### config.mk
export PLATFORM = ihp-sg13g2
export DESIGN_NAME = urv_irq_ctrl
export DESIGN_NICKNAME = d
export VERILOG_FILES = /design/src/rtl/urv_irq_ctrl.sv
export SDC_FILE = /design/constraint.sdc
export NUM_CORES = 1
export LEC_CHECK = 0
export BUFFER_PORTS_ARGS = -buffer_cell sg13g2_buf_4
export CORE_UTILIZATION = 30
export DETAILED_ROUTE_END_ITERATION = 7
export SLEW_MARGIN = 20
export SYNTH_ARGS = -nofsm -noshare
export SYNTH_HDL_FRONTEND = slang
export SYNTH_SLANG_ARGS = --single-unit
### constraint.sdc
create_clock -name clk_i -period 2.3 [get_ports clk_i]
set_clock_uncertainty 0.15 [all_clocks]
set_input_delay 0.23 -clock clk_i [delete_from_list [all_inputs] [get_ports clk_i]]
set_output_delay 0.23 -clock clk_i [all_outputs]
set_load 0.01 [all_outputs]
### src/rtl/urv_irq_ctrl.sv
// Interrupt controller for the uRV core: it synchronises eight raw sources and latches edge or level pending bits.
// A round-robin arbiter then raises a single one-hot request and tracks it through claim and done.
module urv_irq_ctrl (
    input  logic       clk_i,
    input  logic       rst_n_i,
    input  logic [7:0] irq_i,
    input  logic       cfg_we_i,
    input  logic [1:0] cfg_addr_i,
    input  logic [7:0] cfg_wdata_i,
    output logic [7:0] cfg_rdata_o,
    output logic [7:0] irq_o,
    input  logic       claim_i,
    input  logic       done_i,
    output logic       busy_o
);

    typedef enum logic [1:0] {
        ST_IDLE    = 2'd0,
        ST_SIGNAL  = 2'd1,
        ST_SERVICE = 2'd2
    } state_e;

    localparam logic [1:0] ADDR_ENABLE  = 2'd0;
    localparam logic [1:0] ADDR_EDGE    = 2'd1;
    localparam logic [1:0] ADDR_PENDING = 2'd2;
    localparam logic [1:0] ADDR_STATUS  = 2'd3;

    logic [7:0] sync_q1, sync_q2, sync_q3;
    logic [7:0] enable_q, edge_q;
    logic [7:0] pend_q, pend_d;
    state_e     state_q, state_d;
    logic [2:0] id_q, id_d;
    logic [2:0] rr_ptr_q, rr_ptr_d;
    logic [7:0] irq_q, irq_d;
    logic       busy_q, busy_d;

    logic [7:0] edge_det_s;
    logic [7:0] clr_s;
    logic [7:0] claim_clr_s;
    logic [3:0] pick_s;

    // Round-robin search from ptr+1 upward; result is {found, index}.
    // The loop runs from the farthest candidate to the nearest so that the nearest match wins.
    function automatic logic [3:0] rr_pick(input logic [7:0] req, input logic [2:0] ptr);
        logic [3:0] res;
        logic [2:0] idx;
        res = 4'd0;
        for (int k = 7; k >= 0; k--) begin
            idx = ptr + 3'd1 + 3'(k);
            res = req[idx] ? {1'b1, idx} : res;
        end
        return res;
    endfunction

    // Two-flop synchroniser plus a third stage for edge detection.
    always_ff @(posedge clk_i or negedge rst_n_i) begin
        if (!rst_n_i) begin
            sync_q1 <= 8'h00;
            sync_q2 <= 8'h00;
            sync_q3 <= 8'h00;
        end else begin
            sync_q1 <= irq_i;
            sync_q2 <= sync_q1;
            sync_q3 <= sync_q2;
        end
    end

    // Configuration registers; the EDGE register resets to all sources in edge mode.
    always_ff @(posedge clk_i or negedge rst_n_i) begin
        if (!rst_n_i) begin
            enable_q <= 8'h00;
            edge_q   <= 8'hFF;
        end else if (cfg_we_i) begin
            case (cfg_addr_i)
                ADDR_ENABLE: enable_q <= cfg_wdata_i;
                ADDR_EDGE:   edge_q   <= cfg_wdata_i;
                default:     ;
            endcase
        end
    end

    // Pending bits: edge-mode bits are sticky, with a set taking priority over a clear.
    // Level-mode bits follow the synchronised input.
    always_comb begin
        edge_det_s  = sync_q2 & ~sync_q3;
        clr_s       = 8'h00;
        claim_clr_s = 8'h00;
        if (cfg_we_i && (cfg_addr_i == ADDR_PENDING)) begin
            clr_s = cfg_wdata_i;
        end else begin
            clr_s = 8'h00;
        end
        if ((state_q == ST_SIGNAL) && claim_i) begin
            claim_clr_s = 8'h01 << id_q;
        end else begin
            claim_clr_s = 8'h00;
        end
        pend_d = (edge_q & (edge_det_s | (pend_q & ~(clr_s | claim_clr_s))))
               | (~edge_q & sync_q2);
    end

    // Arbitration FSM: the next state and the registered request/busy values.
    always_comb begin
        state_d  = state_q;
        id_d     = id_q;
        rr_ptr_d = rr_ptr_q;
        irq_d    = 8'h00;
        pick_s   = rr_pick(pend_q & enable_q, rr_ptr_q);
        case (state_q)
            ST_IDLE: begin
                if (pick_s[3]) begin
                    state_d = ST_SIGNAL;
                    id_d    = pick_s[2:0];
                    irq_d   = 8'h01 << pick_s[2:0];
                end else begin
                    state_d = ST_IDLE;
                end
            end
            ST_SIGNAL: begin
                if (claim_i) begin
                    state_d = ST_SERVICE;
                end else if (!enable_q[id_q]) begin
                    state_d = ST_IDLE;
                end else begin
                    state_d = ST_SIGNAL;
                    irq_d   = 8'h01 << id_q;
                end
            end
            ST_SERVICE: begin
                if (done_i) begin
                    state_d  = ST_IDLE;
                    rr_ptr_d = id_q;
                end else begin
                    state_d = ST_SERVICE;
                end
            end
            default: begin
                state_d = ST_IDLE;
            end
        endcase
        busy_d = (state_d != ST_IDLE);
    end

    // Pending, FSM and output registers.
    always_ff @(posedge clk_i or negedge rst_n_i) begin
        if (!rst_n_i) begin
            pend_q   <= 8'h00;
            state_q  <= ST_IDLE;
            id_q     <= 3'd0;
            rr_ptr_q <= 3'd7;
            irq_q    <= 8'h00;
            busy_q   <= 1'b0;
        end else begin
            pend_q   <= pend_d;
            state_q  <= state_d;
            id_q     <= id_d;
            rr_ptr_q <= rr_ptr_d;
            irq_q    <= irq_d;
            busy_q   <= busy_d;
        end
    end

    // Combinational register read-back.
    always_comb begin
        cfg_rdata_o = 8'h00;
        case (cfg_addr_i)
            ADDR_ENABLE:  cfg_rdata_o = enable_q;
            ADDR_EDGE:    cfg_rdata_o = edge_q;
            ADDR_PENDING: cfg_rdata_o = pend_q;
            ADDR_STATUS:  cfg_rdata_o = {busy_q, (state_q == ST_SERVICE), 3'b000, id_q};
            default:      cfg_rdata_o = 8'h00;
        endcase
    end

    assign irq_o  = irq_q;
    assign busy_o = busy_q;

endmodule

Yosys cells after proc, flatten, opt, wreduce, memory -nomap -nowiden --
Cells that the tools add are included.
Operators by class: add/subtract/negate cells 8, eq/ne operators 5, mux-type cells 38, magnitude comparators 9, bitwise gates (word level) 11, shifts and indexed selects 2, reductions and logical operators 9
Operators with widths (number):
- $and 8x8->8 | 5
- $mux 8 | 5
- $lt 3x4->1 const B | 9
- $mux 4 | 8
- $pmux 8 s4 | 1
- $bmux 1 s3 | 9
- $not 8->8 | 3
- $or 8x8->8 | 3
- $pmux 8 s2 | 1
- $shl 1x3->8 const A | 2
- $add 3x3->3 const B | 4
- $mux 1 | 11
- $reduce_and 2->1 | 4
- $add 3x1->3 const B | 2
- $add 3x2->3 const B | 2
- $eq 2x2->1 const B | 3
- $pmux 2 s3 | 1
- $eq 2x1->1 const B | 2
- $logic_not 2->1 | 2
- $mux 2 | 2
- $logic_and 1x1->1 | 2
- $reduce_bool 2->1 | 1
Storage, ports and cells: input port bits 23, output and inout bits 17, register bits after elaboration 65, logic and storage cells 93

Depth between registers and ports, before layout --
Gate-level depths: netlist (run 1).
depth after elaboration 15, depth in mapped cells 11, mapped depth without buffers 8

Least setup slack after synthesis (run 1) --
No wires, ideal clock.
path type register -> register, start point reg rr_ptr_q[1], end point reg irq_q[0], in the netlist irq_o[0], setup time 129 ps, clock period less this slack 1944 ps, arrival 1665 ps, path slack 356 ps, path buffers 2, required time 2021 ps, cell stages (with the launch flop) 11, cell sequence dfrbpq_1 > buf_16 > and2_1 > buf_4 > xnor2_1 > mux2_2 > mux2_1 > or4_1 > a221oi_1 > nand3b_1 > o21ai_1
On the way: word-level cells in the longest chain between the ends 15, elaborated cells on any way between the ends 35, classes of those cells add/sub: 8; shift: 1; mux: 26
RTL lines:
- start, declared | line 33 | logic [2:0] rr_ptr_q, rr_ptr_d;
- start signal, assigned | line 157 | rr_ptr_q <= rr_ptr_d;
- $add 3x1->3 * | line 49 | idx = ptr + 3'd1 + 3'(k);
- $add 3x3->3 | line 49
- $bmux 1 s3 | line 50 | res = req[idx] ? {1'b1, idx} : res;
- $mux 1 (implied by the code) | line 50
- $mux 4 (7 in a row) | line 50
- $mux 4 * | line 50
- $shl 1x3->8 | line 114 | irq_d = 8'h01 << pick_s[2:0];
- $mux 8 * | line 111 | if (pick_s[3]) begin
- $pmux 8 s2 * | line 109 | case (state_q)
- via irq_d[0] | line 34 | logic [7:0] irq_q, irq_d;
- end signal, assigned | line 158 | irq_q <= irq_d;
- end, declared | line 34
Mark *: on every way through the listed nets, which the timed path passes. The rest lies on a longest branch. The select of a mux whose other input is x is not followed. A chain may end at the register's enable or synchronous reset.

Final worst setup path (run 1) --
start point reg rr_ptr_q[1], end point reg irq_q[2], in the netlist irq_o[2]
The elaborated chain is that of the path after synthesis.

==> results.yml, run 1 <==
synthesis:
  synth-warning-count: 1
  synth_commonest_cells: "dfrbpq_1, nand2_1, o21ai_1, buf_1, nor2_1"
  syn_area_um2: 7200
  yosysTopAreaCellShare: 0.442
  synth_top_area_cell: "dfrbpq_1"
  ys_ff_latch: 65
  syn-num-nets: 451
  yosysSeqAreaShare: 0.442
  synth_area_leaders: "dfrbpq_1, mux4_1, o21ai_1"
  syn_area_per_cell_um2: 16.8
  yosysMostFrequentCell: "dfrbpq_1"
  synth_cell_types: 31
  synth-main-ff-cell: "dfrbpq_1"
  syn_inst: 428
sta:
  slew_headroom: 0.856
  setup_viol: 0
  grt_setup_unrepaired: "false"
  finalMaxSlewViolations: 0
  fin_crit_sh: 0.920
  drv_fanout: 1
  hold_slack_ps: 22.2
  tightest_slew_ps: 361
  finalSetupTns_ps: 0
  hold_viol: 0
  fin_crit_ps: 2120
  max_clock_freq_mhz: 473
floorplan:
  taps: 0
  die_area_um2: 36100
  io_pins: 40
  fp.dieH_um: 190
  die-width_um: 190
  core_area_um2: 23400
  rows: 40
  initial_utilization: 0.308
pwr:
  p_sw_mw: 1.68
  pwr-share-comb: 0.378
  p_leak_nw: 975
  totalPowerFinal_mw: 5.54
  peakVddDrop_mv: 5.62
  p_int_mw: 3.86
  p_sw_frac: 0.302
  p_clk_frac: 0.267
  power_frac_seq: 0.355
  cellPowerDensity_nw_per_um2: 629
routing:
  antenna_left: 0
  drcViolationCount: 0
  vias_per_cell: 6.81
  dr.pass1.iters: 5
  wl_metal3_mm: 6.02
  wl_metal4_um: 826
  wl_per_cell_um: 29.1
  vias: 3536
  drt_iter0_drc: 332
  routed_wl_mm: 15.1
  drt-metal2-wl_mm: 8.22
global_route:
  antenna_found_initial: 0
  grt_pass1_wl_mm: 24.0
  track_usage: 0.0578
  grt_max_degree: 17
  overflow: 0
  grt_pass1_vias: 3563
clocking:
  tritoncts: "built"
  cts.sinks: 65
  clock_latency_ps: 290
  cts_max_level: 4
  cts_buffers: 17
  path_clk_slew_ps: 30
  root_buffer: "buf_8"
  cts.path.max_buffers: 2
worst_setup_path:
  r2r_start: "rr_ptr_q[1]"
  critPathLaunchType: "flop"
  endpoint_kind: "flop"
  crit_start: "rr_ptr_q[1]"
  critPathBufInv: 2
  slowest_stage: "o21ai_1"
  cp_top_family: "compound AO/OA/AOI/OAI gates"
  crit_arrival_ps: 2120
  critPathMaxFanout: 8
  cpPeakStageDelay_ps: 330
  crit_required_ps: 2300
  crit_type: "flop to flop"
  worstPathCellList: "buf_1 > buf_1 > nor2b_1 > a22oi_1 > a21oi_1 > nor4_1 > a221oi_1 > o21ai_1 > nand3_1 > o21ai_1"
run_status:
  violations: "max-fanout violations"
  status: "finished, violations left"
run:
  cap_violations: 0
placed_design:
  io_buffers: 39
  hpwl_mm: 11.7
  dpl-instance-area_um2: 7680
  placed_cells: 468
  gp_congestion: 0.523
hold_path:
  min_path_type: "input pin to flop"
  worstHoldStart: "cfg_we_i"
finish:
  drive_gt1_frac: 0.118
  final_cell_count_no_fill: 519
  fin_nets: 529
  final_area_um2: 8810
  area_delta_synth_final_pct: 22.3
  antennaDiodeCount: 0
  fill_cells: 1456
==> worst paths after layout <==
path | end | slack, ps | cells after the start
setup / recovery | irq_o[2] | 180 | 10
hold / removal | edge_q[1] | 20 | 3
setup reg to reg | irq_o[2] | 180 | 10
hold reg to reg | sync_q2[3] | 40 | 0
max in group asynchronous | irq_o[1] | 940 | 5
min in group asynchronous | sync_q1[6] | 340 | 2
==> cell families (layout without fill, tap and decap cells) <==
logic type      count (synthesis)  count (layout)  share of synthesized area
xor+xnor                        1               1                    0.00202
simple gates                  164             164                      0.200
compound gates                101             101                      0.144
flops                          65              65                      0.442
buf+inv                        62             153                     0.0713
mux                            35              35                      0.141
==> registers in the layout (all words and copies together), names as in the netlist <==
name,flops
pend_q,8
enable_q,8
rr_ptr_q,3
sync_q2,8
sync_q1,8
sync_q3,8
irq_o,8
busy_o,1
state_q,2
edge_q,8
id_q,3
==> metal layers <==
layer,part of all wire,track usage
Metal5,0.00099,0
Metal4,0.055,0.00544
Metal3,0.40,0.0805
Metal2,0.55,0.154
==> stage by stage <==
stage / util / setup WS (ps)
after floorplan: - / 356
after global placement: 0.328 / 254
after detailed placement: 0.328 / 200
after CTS: 0.376 / 187
after global routing: 0.377 / 71.1
final: 0.377 / 184
==> cells in the final DEF (no fill, tap or decap) <==
cell / n
buf_1: 40
nand3_1: 14
or4_1: 1
xnor2_1: 1
and3_1: 3
nand2_2: 1
nor3_1: 8
nor2b_1: 15
nor2_1: 23
buf_4: 40
nand4_1: 4
mux4_1: 19
buf_16: 16
or2_1: 2
a221oi_1: 6
and2_1: 15
nand3b_1: 9
a21oi_1: 20
o21ai_1: 43
and4_1: 2
dlygate4sd3_1: 17
mux2_1: 15
nor4_1: 3
buf_2: 2
nand2b_1: 19
inv_1: 37
nand2_1: 45
a22oi_1: 16
dfrbpq_1: 65
buf_8: 1
a21o_1: 16
mux2_2: 1
==> cell type report <==
type                       instances  area [um2]  area share
multi-input combinational        301        3510       0.398
clock buffer                      17         749      0.0851
clock inverter                    15        81.6     0.00927
inverter                          22         120      0.0136
sequential                        65        3180       0.362
timing repair buffer              99        1170       0.132
==> what timing repair did <==
action / CTS / global route
hold buffers: 17 / 0
setup endpoints to repair: 0 / 1
setup buffers: 0 / 2
resized for setup: 0 / 0
hold endpoints to repair: 24 / 0
==> worst min-delay path, cell delays in order <==
cell and delay, ps:
buf_4 60, nand3b_1 70, o21ai_1 60
==> power groups by stage <==
stage,Sequential (mW),Combinational [mW],Clock [mW]
6_report,1.97,2.10,1.48
5_1_grt,1.99,2.26,1.54
4_1_cts,1.97,2.01,1.49
3_5_place_dp,1.98,1.97,0
3_3_place_gp,1.97,1.94,0
2_1_floorplan,1.88,1.61,0
No activity file was read; power rests on OpenSTA's default activity.
==> run 2: changes to the inputs <==
--- a/config.mk
+++ b/config.mk
@@ -6,7 +6,7 @@
 export NUM_CORES = 1
 export LEC_CHECK = 0
 export BUFFER_PORTS_ARGS = -buffer_cell sg13g2_buf_4
-export CORE_UTILIZATION = 30
+export CORE_UTILIZATION = 26
 export DETAILED_ROUTE_END_ITERATION = 7
 export SLEW_MARGIN = 20
 export SYNTH_ARGS = -nofsm -noshare
==> results.yml, run 2 (synthesis gave the netlist of run 1 again) <==
worst_setup_path:
  reg2reg_depth: 9
  cp_common_cell: "inv_1"
  crit_arrival_ps: 2090
  crit_type: "flop to flop"
  crit_required_ps: 2330
  endpoint_kind: "flop"
  cpPeakStageDelay_ps: 250
  critPathMaxFanout: 8
  critPathLaunchType: "flop"
  r2r-end: "irq_o[4]"
  cp_top_family: "buffers and inverters"
  critPathBufInv: 3
  slowest_stage: "nand4_1"
  ff2ff_setup_slack_ps: 240
  r2r_start: "rr_ptr_q[0]"
  worstPathCellList: "inv_1 > buf_1 > mux4_1 > mux2_1 > a22oi_1 > nand2b_1 > nand4_1 > inv_1 > a21o_1"
clocking:
  cts_setup_buffers: 0
  cts_max_level: 4
  cts_buffers: 17
  cts.path.max_buffers: 2
  tritoncts: "built"
  root_buffer: "buf_8"
  clock_latency_ps: 290
  path_clk_slew_ps: 30
  cts.sinks: 65
run:
  cap_violations: 0
finish:
  area_delta_synth_final_pct: 22.7
  fin_nets: 533
  drive_gt1_frac: 0.113
  seq_area_um2: 3180
  layout_commonest_cell: "dfrbpq_1"
  multi_input_area_um2: 3510
  antennaDiodeCount: 0
  final_area_um2: 8840
  fill_cells: 1730
  mostFrequentLayoutCells: "dfrbpq_1, nand2_1, buf_1"
  final_util: 0.327
routing:
  wl_per_cell_um: 29.5
  drt-metal2-wl_mm: 8.15
  routed_wl_mm: 15.4
  vias: 3570
  drcViolationCount: 0
  wl_metal3_mm: 6.23
  drt_iter0_drc: 318
  wl_metal4_mm: 1.05
  antenna_left: 0
  vias_per_cell: 6.83
  dr.pass1.iters: 5
floorplan:
  die-width_um: 201
  fp.dieH_um: 201
  die_area_um2: 40600
  initial_utilization: 0.267
  taps: 0
  core_area_um2: 27000
  rows: 43
  io_pins: 40
global_route:
  track_usage: 0.0538
  metal3_usage: 0.0790
  grt_max_degree: 17
  antenna_found_initial: 0
  overflow: 0
  grt-busiest-layer: "Metal2"
  grt_pass1_vias: 3737
  grt_pass1_wl_mm: 24.9
  grtUsagemetal4: 0.00364
  metal2_usage: 0.139
pwr:
  p_leak_nw: 1200
  cellPowerDensity_nw_per_um2: 623
  peakVddDrop_mv: 12.4
sta:
  drv_fanout: 1
  hold_slack_ps: 28.4
  finalMaxSlewViolations: 0
  finalSetupTns_ps: 0
  setup_viol: 0
  hold_viol: 0
  tightest_slew_ps: 353
  fin_crit_sh: 0.897
  grt_setup_unrepaired: "false"
  max_clock_freq_mhz: 485
  slew_headroom: 0.859
  fin_crit_ps: 2060
hold_path:
  min_path_type: "input pin to flop"
  worstHoldStart: "done_i"
  hold_depth: 3
  holdPathEnd: "state_q[1]"
placed_design:
  io_buffers: 39
  gp_congestion: 0.489
  hpwl_mm: 12.0
  dpl-instance-area_um2: 7710
run_status:
  status: "finished, violations left"
  violations: "max-fanout violations"
## run 2: changes by cell type in the layout (fill, tap and decap cells not counted)
cell,change
buf_2,-1
dlygate4sd3_1,+1
buf_4,-1
buf_1,+5
## run 2: worst reg2reg max path: stages (launching register included)
cell,delay (ps)
dfrbpq_1,240
inv_1,200
buf_1,200
mux4_1,170
mux2_1,180
a22oi_1,170
nand2b_1,120
nand4_1,250
inv_1,150
a21o_1,130
## run 2: what timing repair did
action / in CTS / in global routing
resized for setup: 0 / 0
hold buffers: 18 / 0
endpoints found under the hold margin: 25 / 0
## run 2: how the worst max path moves through the flow
stage | to | startpoint | cells after the start
6_report | irq_o[4] | rr_ptr_q[0] | 9
5_1_grt | busy_o | rr_ptr_q[0] | 9
4_1_cts | irq_o[0] | rr_ptr_q[0] | 9
3_5_place_dp | irq_o[0] | rr_ptr_q[0] | 9
3_3_place_gp | irq_o[5] | rr_ptr_q[0] | 10
2_1_floorplan | irq_o[0] | rr_ptr_q[1] | 10
## run 2: where the power goes
group / internal [mW] / switching (mW)
Clock: 1.06 / 0.418
Sequential: 1.81 / 0.163
Combinational: 0.971 / 1.08
Total: 3.84 / 1.66
## run 2: routing by layer
metal,vias to the layer above,part of all wire
Metal3,173,0.40
Metal1,1756,-
Metal2,1641,0.53
Metal4,0,0.068
Metal5,-,0
## run 2: through the flow
step / std cells / worst slack [ps] / total power [mW]
2_1_floorplan: 428 / 356 / 3.48
3_3_place_gp: 473 / 320 / 3.92
3_5_place_dp: 473 / 244 / 3.97
4_1_cts: 523 / 230 / 5.50
5_1_grt: 523 / 92.8 / 5.78
6_report: 523 / 236 / 5.50
## run 2: final cells by class
cell class              count  area share
multi-input cells         301       0.397
clock inverters            15     0.00924
repair buffers            103       0.135
flip-flops and latches     65       0.360
inverters                  22      0.0136
clock buffers              17      0.0848
==> run 3: changes to the inputs <==
--- a/config.mk
+++ b/config.mk
@@ -5,6 +5,7 @@
 export SDC_FILE = /design/constraint.sdc
 export NUM_CORES = 1
 export LEC_CHECK = 0
+export ABC_AREA = 1
 export BUFFER_PORTS_ARGS = -buffer_cell sg13g2_buf_4
 export CORE_UTILIZATION = 26
 export DETAILED_ROUTE_END_ITERATION = 7
==> results.yml, run 3 <==
run_status:
  status: "finished, violations left"
  violations: "max-fanout violations"
floorplan:
  die-width_um: 187
  io_pins: 40
  rows: 39
  initial_utilization: 0.269
  die_area_um2: 35000
  taps: 0
  fp.dieH_um: 187
  core_area_um2: 22400
hold_path:
  hold_depth: 3
  holdPathEnd: "state_q[1]"
  min_path_type: "input pin to flop"
  worstHoldStart: "claim_i"
sta:
  fin_crit_sh: 0.833
  tightest_slew_ps: 404
  slew_headroom: 0.839
  drv_fanout: 1
  finalSetupTns_ps: 0
  hold_viol: 0
  setup_viol: 0
  fin_crit_ps: 1920
  grt_setup_unrepaired: "false"
  max_clock_freq_mhz: 522
  setup_ws_ps: 383
  finalMaxSlewViolations: 0
pwr:
  p_int_mw: 3.48
  p_leak_nw: 966
  p_sw_frac: 0.331
  power_frac_seq: 0.368
  p_clk_frac: 0.283
  cellPowerDensity_nw_per_um2: 667
  p_sw_mw: 1.72
  peakVddDrop_mv: 16.8
  pwr-share-comb: 0.349
clocking:
  cts_setup_buffers: 0
  cts.path.max_buffers: 2
  postCtsHoldBufs: 17
  path_clk_slew_ps: 30
  cts.sinks: 65
  cts-resized-gates: 0
  cts_buffers: 17
  root_buffer: "buf_8"
  cts_max_level: 4
  tritoncts: "built"
  clock_latency_ps: 290
worst_setup_path:
  crit_required_ps: 2320
  slowest_stage: "dfrbpq_1"
  crit_type: "flop to flop"
  reg2reg_depth: 13
  critPathBufInv: 3
  endpoint_kind: "flop"
  r2r_start: "rr_ptr_q[1]"
  cpPeakStageDelay_ps: 220
  worstPathCellList: "buf_1 > xnor2_1 > nor2_1 > nor2b_2 > inv_1 > nor2_1 > nor2_2 > inv_1 > a21oi_2 > a21oi_1 > nand2b_2 > nand4_1 > nand2_1"
  crit_arrival_ps: 1940
  critPathMaxFanout: 8
  r2r-end: "irq_o[3]"
  ff2ff_setup_slack_ps: 380
  cp_top_family: "simple AND/OR/NAND/NOR gates"
  critPathLaunchType: "flop"
finish:
  area_delta_synth_final_pct: 29.5
  mostFrequentLayoutCells: "nand2_1, dfrbpq_1, nand3_1"
  multi_input_area_um2: 2530
  drive_gt1_frac: 0.158
  fin_nets: 509
  layout_commonest_cell: "nand2_1"
  fill_cells: 1425
  seq_area_um2: 3180
  antennaDiodeCount: 0
placed_design:
  io_buffers: 39
  pre_cts_slack_ps: 405
  gp_congestion: 0.502
  hpwl_mm: 9.48
synthesis:
  synth-main-ff-cell: "dfrbpq_1"
  yosysSeqAreaShare: 0.529
  syn_area_per_cell_um2: 15.3
  syn-num-nets: 417
  synth-warning-count: 1
  yosysMostFrequentCell: "nand2_1"
  yosysTopAreaCellShare: 0.529
  synth_top_area_cell: "dfrbpq_1"
  synth_cell_types: 26
  synth_commonest_cells: "nand2_1, dfrbpq_1, nand3_1, inv_1, o21ai_1"
  syn_area_um2: 6020
  syn_inst: 394
  synth_area_leaders: "dfrbpq_1, nand2_1, nand3_1"
  ys_ff_latch: 65
global_route:
  grt_pass1_wl_mm: 19.6
  grt_pass1_vias: 3123
  track_usage: 0.0479
  grt_max_degree: 17
  antenna_found_initial: 0
  overflow: 0
routing:
  antenna_left: 0
  routed_wl_mm: 12.0
  vias_per_cell: 6.12
  wl_per_cell_um: 24.1
  drcViolationCount: 0
  dr.pass1.iters: 4
  drt_iter0_drc: 177
  vias: 3054
run:
  cap_violations: 0
run 3: worst max-delay path by stage:
stage,slack (ps),end,from,depth (start not counted)
2_1_floorplan,740,irq_o[4],rr_ptr_q[1],17
3_3_place_gp,460,irq_o[0],rr_ptr_q[1],14
3_5_place_dp,410,irq_o[6],rr_ptr_q[0],15
4_1_cts,390,irq_o[6],rr_ptr_q[1],16
5_1_grt,150,irq_o[7],rr_ptr_q[1],16
6_report,380,irq_o[3],rr_ptr_q[1],13
run 3: metrics by stage:
step	std cells	power [mW]	area, um2	utilization	hold slack, ps
2_1_floorplan	394	3.21	6020	-	33.6
3_3_place_gp	450	3.63	6700	0.299	34.2
3_5_place_dp	450	3.70	6700	0.299	34.8
4_1_cts	499	5.21	7800	0.349	7.32
5_1_grt	499	5.51	7800	0.349	15.3
6_report	499	5.21	7800	0.349	32.1
run 3: worst register-to-register path, stage by stage (launching register included):
cell	delay, ps
dfrbpq_1	220
buf_1	200
xnor2_1	190
nor2_1	80
nor2b_2	110
inv_1	70
nor2_1	110
nor2_2	60
inv_1	80
a21oi_2	80
a21oi_1	100
nand2b_2	140
nand4_1	150
nand2_1	60
run 3: power groups by stage:
| stage | combinational, mW | sequential [mW] | clock [mW] |
|---|---|---|---|
| after floorplan | 1.33 | 1.88 | 0 |
| after global placement | 1.71 | 1.92 | 0 |
| after detailed placement | 1.77 | 1.93 | 0 |
| after CTS | 1.80 | 1.92 | 1.50 |
| after global routing | 2.03 | 1.94 | 1.54 |
| final | 1.82 | 1.92 | 1.48 |
run 3: cells by family (layout without fill, tap and decap cells):
kind of cell,Yosys count,in the layout,synth area share
AO/OA/AOI/OAI,54,54,0.0849
XOR/XNOR,3,3,0.00723
buffers and inverters,50,155,0.0518
multiplexers,8,8,0.0241
AND/OR/NAND/NOR,214,214,0.303
flip-flops,65,65,0.529
run 3: metal layers:
layer / vias to the layer above / wire length [um] / part of all wire / track usage
Metal1: 1573 / - / - / -
Metal2: 1414 / 6470 / 0.54 / 0.123
Metal3: 67 / 5290 / 0.44 / 0.0742
Metal4: 0 / 278 / 0.023 / 0
Metal5: - / 0 / 0 / 0
run 3: area by class of cell:
type,instances,share of cell area
clock buffers,17,0.0960
multi-input cells,279,0.324
repair buffers,81,0.132
flip-flops and latches,65,0.408
clock inverters,15,0.0105
inverters,42,0.0300
